### config.mk
export PLATFORM = ihp-sg13g2
export DESIGN_NAME = acumulador_punto_fijo
export DESIGN_NICKNAME = d
export VERILOG_FILES = /design/src/rtl/acumulador_punto_fijo.sv
export SDC_FILE = /design/constraint.sdc
export NUM_CORES = 1
export LEC_CHECK = 0
export ABC_AREA = 1
export BUFFER_PORTS_ARGS = -buffer_cell sg13g2_buf_2
export CORE_MARGIN = 24
export CORE_UTILIZATION = 60
export CTS_BUF_LIST = sg13g2_buf_2
export DETAILED_ROUTE_END_ITERATION = 16
export GPL_TIMING_DRIVEN = 0
export PLACE_DENSITY_LB_ADDON = 0.1
export RECOVER_POWER = 25
export SKIP_LAST_GASP = 1
export SYNTH_ARGS = -nofsm -noshare
export SYNTH_HDL_FRONTEND = slang
export SYNTH_SLANG_ARGS = --single-unit
### constraint.sdc
create_clock -name clk -period 5.8 [get_ports clk]
set_input_delay 1.16 -clock clk [delete_from_list [all_inputs] [get_ports clk]]
set_output_delay 1.16 -clock clk [all_outputs]
set_load 0.03 [all_outputs]
### src/rtl/acumulador_punto_fijo.sv
// Block accumulator for sign-magnitude Q16.15 samples.
// Sums N_MUESTRAS samples, emits one saturated sign-magnitude result.
module acumulador_punto_fijo #(
  parameter int N_MUESTRAS = 8,
  parameter int ACC_W      = 40
) (
  input  logic        clk,
  input  logic        rst,
  input  logic        in_valid,
  output logic        in_ready,
  input  logic [31:0] in_data,
  output logic        out_valid,
  input  logic        out_ready,
  output logic [31:0] out_data,
  output logic        overflow
);

  typedef enum logic {ACUM, SALIDA} estado_t;

  localparam logic signed [ACC_W-1:0] MAXV =
    {{(ACC_W-31){1'b0}}, {31{1'b1}}};
  localparam logic signed [ACC_W-1:0] MINV = -MAXV;
  localparam logic [7:0] ULTIMO = 8'(N_MUESTRAS - 1);

  estado_t r_estado;
  estado_t w_estado_sig;

  logic signed [ACC_W-1:0] r_acc;
  logic [7:0]              r_cnt;
  logic [31:0]             r_out_data;
  logic                    r_overflow;

  logic signed [ACC_W-1:0] w_mag;
  logic signed [ACC_W-1:0] w_conv;
  logic signed [ACC_W-1:0] w_suma;
  logic signed [ACC_W-1:0] w_abs;
  logic                    w_sat_pos;
  logic                    w_sat_neg;
  logic                    w_neg;
  logic [31:0]             w_res;
  logic                    w_hs_in;
  logic                    w_ultima;
  logic                    w_hs_out;

  assign w_mag  = {{(ACC_W-31){1'b0}}, in_data[30:0]};
  assign w_conv = in_data[31] ? -w_mag : w_mag;
  assign w_suma = r_acc + w_conv;
  assign w_abs  = w_suma[ACC_W-1] ? -w_suma : w_suma;

  assign w_sat_pos = w_suma > MAXV;
  assign w_sat_neg = w_suma < MINV;
  // A zero magnitude always gets a positive sign
  assign w_neg = w_suma[ACC_W-1] & (w_abs != '0);

  always_comb begin
    w_res = {w_neg, w_abs[30:0]};
    if (w_sat_pos) w_res = 32'h7FFF_FFFF;
    if (w_sat_neg) w_res = 32'hFFFF_FFFF;
  end

  assign in_ready  = (r_estado == ACUM) & ~rst;
  assign out_valid = (r_estado == SALIDA);
  assign out_data  = r_out_data;
  assign overflow  = r_overflow;

  assign w_hs_in  = in_valid & in_ready;
  assign w_ultima = w_hs_in & (r_cnt == ULTIMO);
  assign w_hs_out = out_valid & out_ready;

  always_comb begin
    w_estado_sig = r_estado;
    unique case (r_estado)
      ACUM:   if (w_ultima) w_estado_sig = SALIDA;
      SALIDA: if (out_ready) w_estado_sig = ACUM;
    endcase
  end

  always_ff @(posedge clk) begin
    if (rst) begin
      r_estado   <= ACUM;
      r_acc      <= '0;
      r_cnt      <= '0;
      r_out_data <= '0;
      r_overflow <= 1'b0;
    end else begin
      r_estado <= w_estado_sig;
      if (w_hs_in) begin
        r_acc <= w_suma;
        r_cnt <= r_cnt + 8'd1;
        if (w_ultima) begin
          r_out_data <= w_res;
          r_overflow <= w_sat_pos | w_sat_neg;
        end
      end
      if (w_hs_out) begin
        r_acc <= '0;
        r_cnt <= '0;
      end
    end
  end

endmodule

## Word level (Yosys, flattened, before mapping)

Index checks and enable logic that the tools add are counted.

| storage, ports and cells | value |
|---|---|
| register bits | 82 |
| output and inout bits | 35 |
| bits of input ports | 36 |

| operators by class | value |
|---|---|
| eq/ne operators | 1 |
| mux-type cells | 7 |
| reductions and logical operators | 3 |
| bitwise gates (word level) | 8 |
| order comparisons | 2 |
| add/subtract/negate cells | 4 |

Operators with widths:

| cell | number |
|---|---|
| $mux W40 | 2 |
| $mux W32 | 2 |
| $add A40 B40 Y40 | 1 |
| $gt A40 B32 Y1 const B | 1 |
| $lt A40 B32 Y1 const B | 1 |
| $neg A31 Y40 | 1 |
| $neg A40 Y40 | 1 |
| $reduce_bool A40 Y1 | 1 |
| $add A8 B1 Y8 const B | 1 |
| $eq A8 B3 Y1 const B | 1 |
| $and A1 B1 Y1 | 5 |
| $mux W1 | 2 |
| $not A1 Y1 | 2 |
| $pmux W1 S2 | 1 |
| $reduce_and A2 Y1 | 1 |
| $reduce_or A2 Y1 | 1 |
| $or A1 B1 Y1 | 1 |

## Logic depth before layout (Yosys ltp)

Gate-level depths: netlist (run 1).

| logic depth | value |
|---|---|
| word-level depth | 9 |
| depth in mapped cells | 52 |
| depth with buffers taken out | 50 |

## Worst setup path after synthesis (run 1)

No wires, ideal clock.

| timing | value |
|---|---|
| kind | input-to-reg |
| from | input port in_data[0] |
| to | register r_out_data[10] (netlist: out_data[10]) |
| setup time | 0.123 ns |
| data arrival time | 4.375 ns |
| slack | 1.301 ns |
| cell stages on the path | 39 |
| path buffers | 3 |
| path through | nor2_2 -> nand4_1 -> nor2_2 -> nand3_1 -> nor2_2 -> nand3_1 -> nor2_2 -> nand4_1 -> nor2_2 -> nand3_1 -> nor2_2 -> nand3_1 -> nor2_2 -> nand3_1 -> inv_2 -> a21oi_2 -> inv_2 -> nand2_2 -> (+3 left out) -> xnor2_1 -> inv_1 -> nor2_2 -> nand3_1 -> nand2_2 -> nand2_2 -> nand2_2 -> nand3_1 -> nand2_2 -> nand2_1 -> nand2_1 -> buf_4 -> nand2_2 -> nor2_2 -> nand2_2 -> nand2_2 -> buf_8 -> a21oi_2 |

| between the ends | value |
|---|---|
| cells in the longest elaborated chain, start to end | 7 |
| elaborated cells between the ends (all ways) | 9 |
| classes of those cells | add/sub (3); order compare (2); mux (4) |

Ends and longest elaborated chain:

| element | RTL line | source |
|---|---|---|
| start: declaration | 11 | `input logic [31:0] in_data,` |
| $neg A31 Y40 | 46 | `assign w_conv = in_data[31] ? -w_mag : w_mag;` |
| $mux W40 (*) | 46 |  |
| $add A40 B40 Y40 (*) | 47 | `assign w_suma = r_acc + w_conv;` |
| $neg A40 Y40 | 48 | `assign w_abs = w_suma[ACC_W-1] ? -w_suma : w_suma;` |
| $mux W40 | 48 |  |
| $mux W32 | 57 | `if (w_sat_pos) w_res = 32'h7FFF_FFFF;` |
| $mux W32 (*) | 58 | `if (w_sat_neg) w_res = 32'hFFFF_FFFF;` |
| end signal: assignment | 91 | `r_out_data <= w_res;` |
| end: declaration | 30 | `logic [31:0] r_out_data;` |

Mark *: on every way between the ends. The rest lies on a longest branch, timed or not.
A chain may end at the register's enable or synchronous reset.

## Worst setup path after layout (run 1)

| timing | value |
|---|---|
| from | input port in_data[0] |
| to | register r_out_data[11] (netlist: out_data[11]) |

Same word-level chain as after synthesis.

==> results of run 1 <==
[power groups by stage]
stage / logic [µW] / clock network [µW] / registers, µW
global route: 555 / 237 / 816
global placement: 465 / 0 / 832
floorplan: 380 / 0 / 828
finish: 493 / 209 / 816
CTS: 488 / 213 / 816
detailed placement: 486 / 0 / 833
[per-layer routing]
metal   GRT usage (%)  share of wire (%)  wire, µm
Metal5              0              0.085        22
Metal3           14.9                 43     11100
Metal4          0.122                4.1      1050
Metal2           24.0                 53     13600
[sequential cells by signal, summed over array words and instances, names as in the netlist]
register,cells
r_acc,40
overflow,1
r_cnt,8
out_valid,1
out_data,32
[worst max-delay path by stage]
stage          slack [ns]  cells past startpoint  startpoint            to
2_1_floorplan        1.30                     39  in_data[0]  out_data[10]
3_3_place_gp         0.46                     40  in_data[0]  out_data[18]
3_5_place_dp        -0.11                     42  in_data[0]  out_data[19]
4_1_cts              0.23                     42  in_data[0]  out_data[20]
5_1_grt             0.003                     43  in_data[0]  out_data[20]
6_report             0.41                     43  in_data[0]  out_data[11]
[cells in the mapped netlist]
cell type and instances:
a21o_1 2, a21oi_1 61, a21oi_2 32, a221oi_1 2, and2_1 3, buf_1 21
buf_2 10, buf_4 5, buf_8 5, dfrbpq_1 82, inv_1 152, inv_2 6
inv_4 1, nand2_1 239, nand2_2 30, nand2b_1 17, nand2b_2 2, nand3_1 81
nand3b_1 3, nand4_1 35, nor2_1 68, nor2_2 24, nor2b_1 6, nor2b_2 2
nor3_1 9, nor4_1 2, o21ai_1 91, or2_1 2, tiehi 1, xnor2_1 45
xor2_1 16
[what timing repair did]
| item | CTS | global route |
|---|---|---|
| hold buffers | 0 | 0 |
| setup buffers | 0 | 8 |
| setup endpoints to repair | 0 | 27 |
| resized for setup | 0 | 3 |
| endpoints found under the hold margin | 0 | 0 |
[metrics by stage]
stage / area, µm² / setup WS (ns) / instances / total power (µW)
floorplan: 13100 / 1.30 / 1136 / 1210
global placement: 13700 / 0.465 / 1205 / 1300
detailed placement: 14000 / -0.114 / 1244 / 1320
CTS: 14200 / 0.227 / 1275 / 1520
global route: 14300 / 0.00332 / 1283 / 1610
finish: 14300 / 0.413 / 1283 / 1520
[area by class of cell]
type | count | share of cell area (%)
plain buffers | 41 | 3.04
clock buffers | 17 | 1.08
clock inverters | 14 | 0.535
inverters | 159 | 6.19
multi-input cells | 772 | 50.3
flip-flops and latches | 82 | 28.2
tie cells | 82 | 4.18
repair buffers | 116 | 6.51
[worst max-delay path, delay by kind of cell]
kind,cells,cell delay [ns]
AO/OA/AOI/OAI,4,0.49
XOR/XNOR,1,0.13
AND/OR/NAND/NOR,28,2.75
buffers and inverters,10,1.05
[kinds of logic (layout without fill, tap and decap cells)]
logic type / count (synthesis) / in the layout / synth area share [%]
buffers and inverters: 200 / 347 / 10.5
other: 1 / 82 / 0.0580
AOI/OAI and AO/OA: 188 / 188 / 15.2
DFF: 82 / 82 / 32.1
and+or+nand+nor: 523 / 523 / 35.0
xor gates and xnor gates: 61 / 61 / 7.08
==> flow_metrics.tcl, run 1 <==
set metrics [dict create \
    crit_arrival_ns 5.59 \
    power_switching_uw 478 \
    die_x_um 192 \
    register_area_um2 4020 \
    regToRegStartpoint "r_acc[1]" \
    drv_slew 0 \
    portBuffers 69 \
    dr.first_iter.drc_count 379 \
    antenna_left 0 \
    viasPerCell 5.52 \
    crit_required_ns 6.01 \
    cts_tree "built" \
    rsz0062_at_grt "no" \
    overflow 0 \
    worst-setup-path-type "primary input to register" \
    ir_drop_v 0.00526 \
    leakage_uw 0.417 \
    p_per_area_nw_per_um2 107 \
    n_antenna_cell 0 \
    tightestPinTransition_ns 0.243 \
    cp_slowest_cell "nand4_1" \
    multi_input_area_um2 7170 \
    yosysTopAreaCell "dfrbpq_1" \
    worst-r2r-cell-count 41 \
    grt_pass1_vias 6954 \
    grt_antenna_before_repair 0 \
    dr_total_vias 7080 \
    p_int_uw 1040 \
    fill_cells 1104 \
    worst_setup_path_start_kind "primary input" \
    ys_seq_elements 82 \
    coreArea_um2 20100 \
    worstHoldPathCells 1 \
    root_buffer "buf_2" \
    drv_fanout 1 \
    holdPathEnd "r_cnt[7]" \
    clock_sinks 82 \
    h-tree-depth 4 \
    synth_cells 1055 \
    die_area_um2 37000 \
    dr.pass1.iters 5 \
    hold_viol 0 \
    mostFrequentLayoutCells "nand2_1, inv_1, o21ai_1, buf_1" \
    rows 37 \
    place_congestion 0.514 \
    outcome "finished with violations" \
    cp_max_fo 8 \
    grt_usage_pct 9.50 \
    hp-start "r_cnt[7]" \
    skew_ns 0.0208 \
    violations "max-fanout violations" \
    wirelength_um 25800 \
    avgSynthCellArea_um2 11.9 \
    p_comb_share_pct 32.5 \
    final_common_cell "nand2_1" \
    grt_pass1_wl_um 41800 \
    fin_crit_sh_pct 92.9 \
    numCtsBuffers 17 \
    io_pins 71 \
    drv_cap 0 \
    ys_warn_count 1 \
    pwr-share-clk_pct 13.7 \
    clk_pin_slew_worst_paths_ns 0.08 \
    swShare_pct 31.5 \
    end_kind "register" \
    drive_above_1_share_pct 14.1 \
    nNetsFinal 1307 \
    initial_utilization_pct 62.1 \
    cpMostUsedCell "nor2_2" \
    synth_area_leaders "dfrbpq_1, nand2_1, inv_1, o21ai_1, nand3_1" \
    drc_errors 0 \
    synth_cell_types 31 \
    min_path_type "register to register" \
    tns_ns 0 \
    synth_top_area_share_pct 32.1 \
    synth.cell_area_um2 12500 \
    fmax_ghz 0.186 \
    utilization_pct 70.8 \
    insertion_delay_ns 0.34 \
    die-height_um 192 \
    area_growth_pct 14.0 \
    fin_crit_ns 5.39 \
    grt_max_degree 17 \
    wl_per_cell_um 20.1 \
    max_slew_margin_pct 90.3 \
    clk_path_buf_depth 2 \
    max_stage_delay_ns 0.21 \
    rr_endpoint "out_data[11]" \
    hpwlAfterDp_um 21100 \
    synth_seq_area_share_pct 32.1 \
    whs_ns 0.313 \
    setup_viol 0 \
    seq_power_share_pct 53.8 \
    reg2reg_slack_ns 1.79 \
    nWellTaps 0 \
]
No activity file was read; power rests on OpenSTA's default activity.
==> inputs of run 2 (changes only) <==
--- a/config.mk
+++ b/config.mk
@@ -7,6 +7,7 @@
 export LEC_CHECK = 0
 export ABC_AREA = 1
 export BUFFER_PORTS_ARGS = -buffer_cell sg13g2_buf_2
+export CORE_ASPECT_RATIO = 1.75
 export CORE_MARGIN = 24
 export CORE_UTILIZATION = 60
 export CTS_BUF_LIST = sg13g2_buf_2
==> run 2 against run 1 <==
Net effect:
- the flow still finishes with violations (max-fanout violations)
- wire length shrank 0.40%
- power shrank 0.15%
- highest routed layer unchanged
- final area shrank 0.29%
- sequential cell count is the same
- via count grew 0.86%
- worst setup slack gained 0.11 ns
- clock skew shrank 0.0063 ns
- maximum frequency grew 2.1%
- register-to-register slack gained 0.04 ns
- critical endpoint is now out_data[17]
- clock-buffer cell count is the same
==> flow_metrics.tcl, run 2 (synthesized netlist as in run 1, its figures left out) <==
set metrics [dict create \
    min_path_type "register to register" \
    insertion_delay_ns 0.35 \
    area_growth_pct 13.6 \
    root_buffer "buf_2" \
    setup_viol 0 \
    nWellTaps 0 \
    overflow 0 \
    fmax_ghz 0.190 \
    wl_metal2_um 13600 \
    clk_pin_slew_worst_paths_ns 0.08 \
    tightestPinTransition_ns 0.256 \
    end_kind "register" \
    h-tree-depth 4 \
    grt_antenna_before_repair 0 \
    metal4WireLength_um 2040 \
    highest_layer "Metal5" \
    die-height_um 239 \
    largest_reg_flops 40 \
    grt_pass1_wl_um 41500 \
    startpoint "in_data[0]" \
    place_congestion 0.503 \
    grt_pass1_vias 6749 \
    outcome "finished with violations" \
    crit_required_ns 6.03 \
    drv_cap 0 \
    drv_slew 0 \
    fin_crit_ns 5.28 \
    max_slew_margin_pct 89.8 \
    nNetsFinal 1301 \
    antenna_left 0 \
    cts_tree "built" \
    metal3WireLength_um 10100 \
    fin_ws_ns 0.524 \
    fin_crit_sh_pct 91.0 \
    skew_ns 0.0145 \
    leakage_uw 0.423 \
    die_area_um2 37600 \
    cp_slowest_cell "nand4_1" \
    p_per_area_nw_per_um2 107 \
    cpMostUsedCell "nor2_2" \
    n_antenna_cell 0 \
    post_dp_cell_area_um2 14000 \
    die_x_um 157 \
    numCtsBuffers 17 \
    hold_viol 0 \
    portBuffers 69 \
    final_cells 1277 \
    violations "max-fanout violations" \
    dr.first_iter.drc_count 436 \
    rsz0062_at_grt "no" \
    drive_above_1_share_pct 14.3 \
    worst-setup-path-type "primary input to register" \
    coreArea_um2 20200 \
    dp_cells 1244 \
    regToRegStartpoint "r_acc[1]" \
    clock_sinks 82 \
    hp-start "r_cnt[7]" \
    utilization_pct 70.4 \
    viasPerCell 5.59 \
    worst_setup_path_start_kind "primary input" \
    grt_usage_pct 9.48 \
    grt_max_degree 17 \
    drv_fanout 1 \
    wl_per_cell_um 20.1 \
    wirelength_um 25700 \
    ir_drop_v 0.00188 \
    mostFrequentLayoutCells "nand2_1, inv_1, o21ai_1, buf_1" \
    total_power_uw 1520 \
    final_common_cell "nand2_1" \
    cp_max_fo 8 \
    dr_total_vias 7141 \
    dr.pass1.iters 5 \
    crit_arrival_ns 5.50 \
    final_area_um2 14200 \
    regMostFlops "r_acc" \
    initial_utilization_pct 62.0 \
    pre_cts_slack_ns -0.0276 \
    drc_errors 0 \
    register_area_um2 4020 \
    max_stage_delay_ns 0.19 \
    rows 49 \
    io_pins 71 \
    hpwlAfterDp_um 21500 \
    fill_cells 1111 \
    multi_input_area_um2 7170 \
    clk_path_buf_depth 2 \
]
run 2: cell types whose count changed in the layout (fill, tap and decap cells not counted), sizes merged:
cell	previous run	this run
buf	174	168
run 2: power breakdown:
part / internal (µW) / switching (µW) / total, µW
Clock: 64.6 / 139 / 204
Sequential: 801 / 16.5 / 817
Combinational: 175 / 320 / 495
Total: 1040 / 475 / 1520
run 2: critical path, delay by kind of cell:
family                    cells  cell delay [ns]
and+or+nand+nor              28             2.61
buffers and inverters        10             1.09
AOI/OAI and AO/OA             4             0.51
xor gates and xnor gates      1             0.13
run 2: cell type report:
| cell class | instances | area share (%) |
|---|---|---|
| plain buffers | 41 | 3.05 |
| clock buffers | 17 | 1.09 |
| clock inverters | 14 | 0.536 |
| inverters | 159 | 6.21 |
| multi-input cells | 772 | 50.4 |
| flip-flops and latches | 82 | 28.3 |
| tie cells | 82 | 4.19 |
| repair buffers | 110 | 6.23 |
run 2: timing repair:
action,in CTS,in global routing
setup endpoints to repair,0,24
resized for setup,0,3
setup buffers,0,2
hold buffers,0,0
run 2: stage by stage:
| stage | TNS (ns) | hold WS (ns) |
|---|---|---|
| after floorplan | 0 | 0.262 |
| after global placement | 0 | 0.285 |
| after detailed placement | -0.347 | 0.288 |
| after CTS | 0 | 0.310 |
| after global routing | 0 | 0.329 |
| final | 0 | 0.305 |
run 2: path summary, 6_finish.rpt:
check | end | slack [ns] | cells past startpoint
setup / recovery | out_data[17] | 0.52 | 43
hold / removal | r_cnt[7] | 0.31 | 1
setup reg to reg | out_data[17] | 1.83 | 42
hold reg to reg | r_cnt[7] | 0.31 | 1
run 2: metal layers:
layer   vias to the layer above  track usage [%]
Metal5                        -                0
Metal4                        6            0.813
Metal3                      270             13.4
Metal2                     3079             24.9
Metal1                     3786                -
==> inputs of run 3 (changes only) <==
--- a/config.mk
+++ b/config.mk
@@ -5,7 +5,6 @@
 export SDC_FILE = /design/constraint.sdc
 export NUM_CORES = 1
 export LEC_CHECK = 0
-export ABC_AREA = 1
 export BUFFER_PORTS_ARGS = -buffer_cell sg13g2_buf_2
 export CORE_ASPECT_RATIO = 1.75
 export CORE_MARGIN = 24
==> run 3 against run 2 <==
Net effect:
- sequential power decreased by 3.2%
- synthesized cell count grew 43%
- combinational power is 23% higher
- global-route usage up 3.2 points
- largest cell class unchanged
- power grew 6.6%
- critical path type unchanged
- clock power is 5% higher
- the run still ends with max-fanout violations unresolved
- sequential share of layout area fell by 8.0 points
- worst hold slack better by 0.0063 ns
==> flow_metrics.tcl, run 3 <==
set metrics [dict create \
    worst-r2r-cell-count 22 \
    ys_seq_elements 82 \
    clock_sinks 82 \
    numCtsBuffers 17 \
    outcome "finished with violations" \
    h-tree-depth 4 \
    clk_pin_slew_worst_paths_ns 0.08 \
    synth_most_common_cell "nor2_1" \
    dr.first_iter.drc_count 1195 \
    synth_seq_area_share_pct 22.4 \
    final_common_cell "buf_1" \
    dr.pass1.iters 5 \
    hpwlAfterDp_um 38500 \
    synth_top_area_share_pct 22.4 \
    drc_errors 0 \
    area_growth_pct 10.3 \
    p_per_area_nw_per_um2 81.5 \
    tightestPinTransition_ns 0.433 \
    hold_viol 0 \
    tns_ns 0 \
    total_power_uw 1620 \
    largest_reg_flops 40 \
    regToRegStartpoint "r_acc[0]" \
    synthFlopType "dfrbpq_1" \
    synth_area_leaders "dfrbpq_1, xnor2_1, nor2_1, a21oi_1, o21ai_1" \
    drv_fanout 1 \
    nWellTaps 0 \
    ctsHoldBuffers 0 \
    avgSynthCellArea_um2 11.9 \
    worst-setup-path-type "primary input to register" \
    grt_usage_pct 12.6 \
    end_kind "register" \
    yosysTopAreaCell "dfrbpq_1" \
    violations "max-fanout violations" \
    reg2reg_slack_ns 1.85 \
    place_congestion 0.516 \
    holdPathEnd "out_data[24]" \
    grt_pass1_vias 10500 \
    cp_slowest_cell "nand4_1" \
    hp-start "out_data[24]" \
    leakage_uw 0.637 \
    cpMostUsedCell "buf_2" \
    worstHoldPathCells 2 \
    ir_drop_v 0.00170 \
    initial_utilization_pct 61.7 \
    nNetsFinal 1780 \
    wirelength_um 46600 \
    grt_antenna_before_repair 0 \
    fmax_ghz 0.179 \
    antenna_left 0 \
    die_x_um 179 \
    rows 59 \
    rr_endpoint "out_data[30]" \
    io_pins 71 \
    drv_slew 0 \
    crit_required_ns 6.04 \
    post_dp_cell_area_um2 19600 \
    drv_cap 0 \
    clk_path_buf_depth 2 \
    cp_max_fo 8 \
    mostFrequentLayoutCells "buf_1, nor2_1, nand2_1, a21oi_1, o21ai_1" \
    synth_cells 1507 \
    coreArea_um2 29100 \
    ys_warn_count 1 \
    regMostFlops "r_acc" \
    worst_setup_path_start_kind "primary input" \
    grt_pass1_wl_um 71500 \
    pre_cts_slack_ns -0.189 \
    n_antenna_cell 0 \
    max_stage_delay_ns 0.29 \
    overflow 0 \
    max_slew_margin_pct 82.7 \
    die-height_um 277 \
    final_area_um2 19800 \
    fin_crit_ns 5.57 \
    fin_ws_ns 0.228 \
    synth_cell_types 36 \
    grt_max_degree 17 \
    drive_above_1_share_pct 6.15 \
    wl_per_cell_um 26.5 \
    crit_arrival_ns 5.81 \
    viasPerCell 6.60 \
    root_buffer "buf_2" \
    cts_tree "built" \
    setup_viol 0 \
    rsz0062_at_grt "no" \
    dr_total_vias 11600 \
    skew_ns 0.0359 \
    synth.top_cells.by_count "nor2_1, nand2_1, a21oi_1, o21ai_1, xnor2_1" \
    synth.cell_area_um2 18000 \
    die_area_um2 49500 \
    fin_crit_sh_pct 96.1 \
    portBuffers 50 \
    min_path_type "register to register" \
    insertion_delay_ns 0.36 \
]
-- run 3: final cells by class --
class / count / area (µm²)
clock buffer: 17 / 154
clock inverter: 14 / 76.2
timing repair buffer: 137 / 1040
inverter: 77 / 419
multi-input combinational: 1194 / 12100
fill: 1651 / 9300
sequential: 82 / 4020
buffer: 153 / 1410
tie: 82 / 595
-- run 3: repair_timing --
action / in CTS / in global routing
setup buffers: 0 / 5
endpoints found under the setup margin: 0 / 24
gates resized for setup: 0 / 1
hold endpoints to repair: 0 / 0
-- run 3: logic make-up (layout without fill, tap and decap cells) --
kind of cell / count (synthesis) / in the layout / synth area share, %
AO/OA/AOI/OAI: 314 / 314 / 18.2
XOR/XNOR: 134 / 134 / 10.8
buffers and inverters: 230 / 398 / 10.2
flip-flops: 82 / 82 / 22.4
multiplexers: 19 / 19 / 1.92
other: 1 / 82 / 0.0404
AND/OR/NAND/NOR: 727 / 727 / 36.5
-- run 3: layer usage --
layer	vias to the layer above	track usage [%]	share of wire, %	routed length (µm)
Metal1	5622	-	-	-
Metal2	5250	34.0	49	22700
Metal3	707	16.5	38	17700
Metal4	14	2.20	13	6210
Metal5	-	0	0.13	62
-- run 3: worst max-delay path, delay by kind of cell --
family | cells | cell delay (ns)
simple gates | 5 | 0.82
compound gates | 8 | 1.17
mux | 1 | 0.21
buf+inv | 15 | 2.46
-- run 3: where the power goes --
group / internal [µW] / switching (µW)
clock: 64.7 / 150
sequential: 784 / 7.22
combinational: 234 / 375
-- run 3: metrics by stage --
stage | hold slack [ns] | std cells | util (%)
final | 0.312 | 1756 | 68.1
after global routing | 0.328 | 1756 | 68.1
after CTS | 0.316 | 1751 | 68.1
after detailed placement | 0.295 | 1720 | 67.3
after global placement | 0.292 | 1638 | 65.3
after floorplan | 0.298 | 1588 | -
-- run 3: how the worst max path moves through the flow --
stage | start | endpoint | slack [ns] | cells after the start
6_report | in_data[31] | out_data[30] | 0.23 | 29
5_1_grt | in_data[31] | out_data[12] | 0.01 | 26
4_1_cts | in_data[31] | out_data[30] | 0.18 | 29
3_5_place_dp | in_data[31] | out_data[30] | -0.19 | 29
3_3_place_gp | in_data[7] | out_data[14] | 0.66 | 20
2_1_floorplan | in_data[0] | out_data[17] | 1.73 | 22
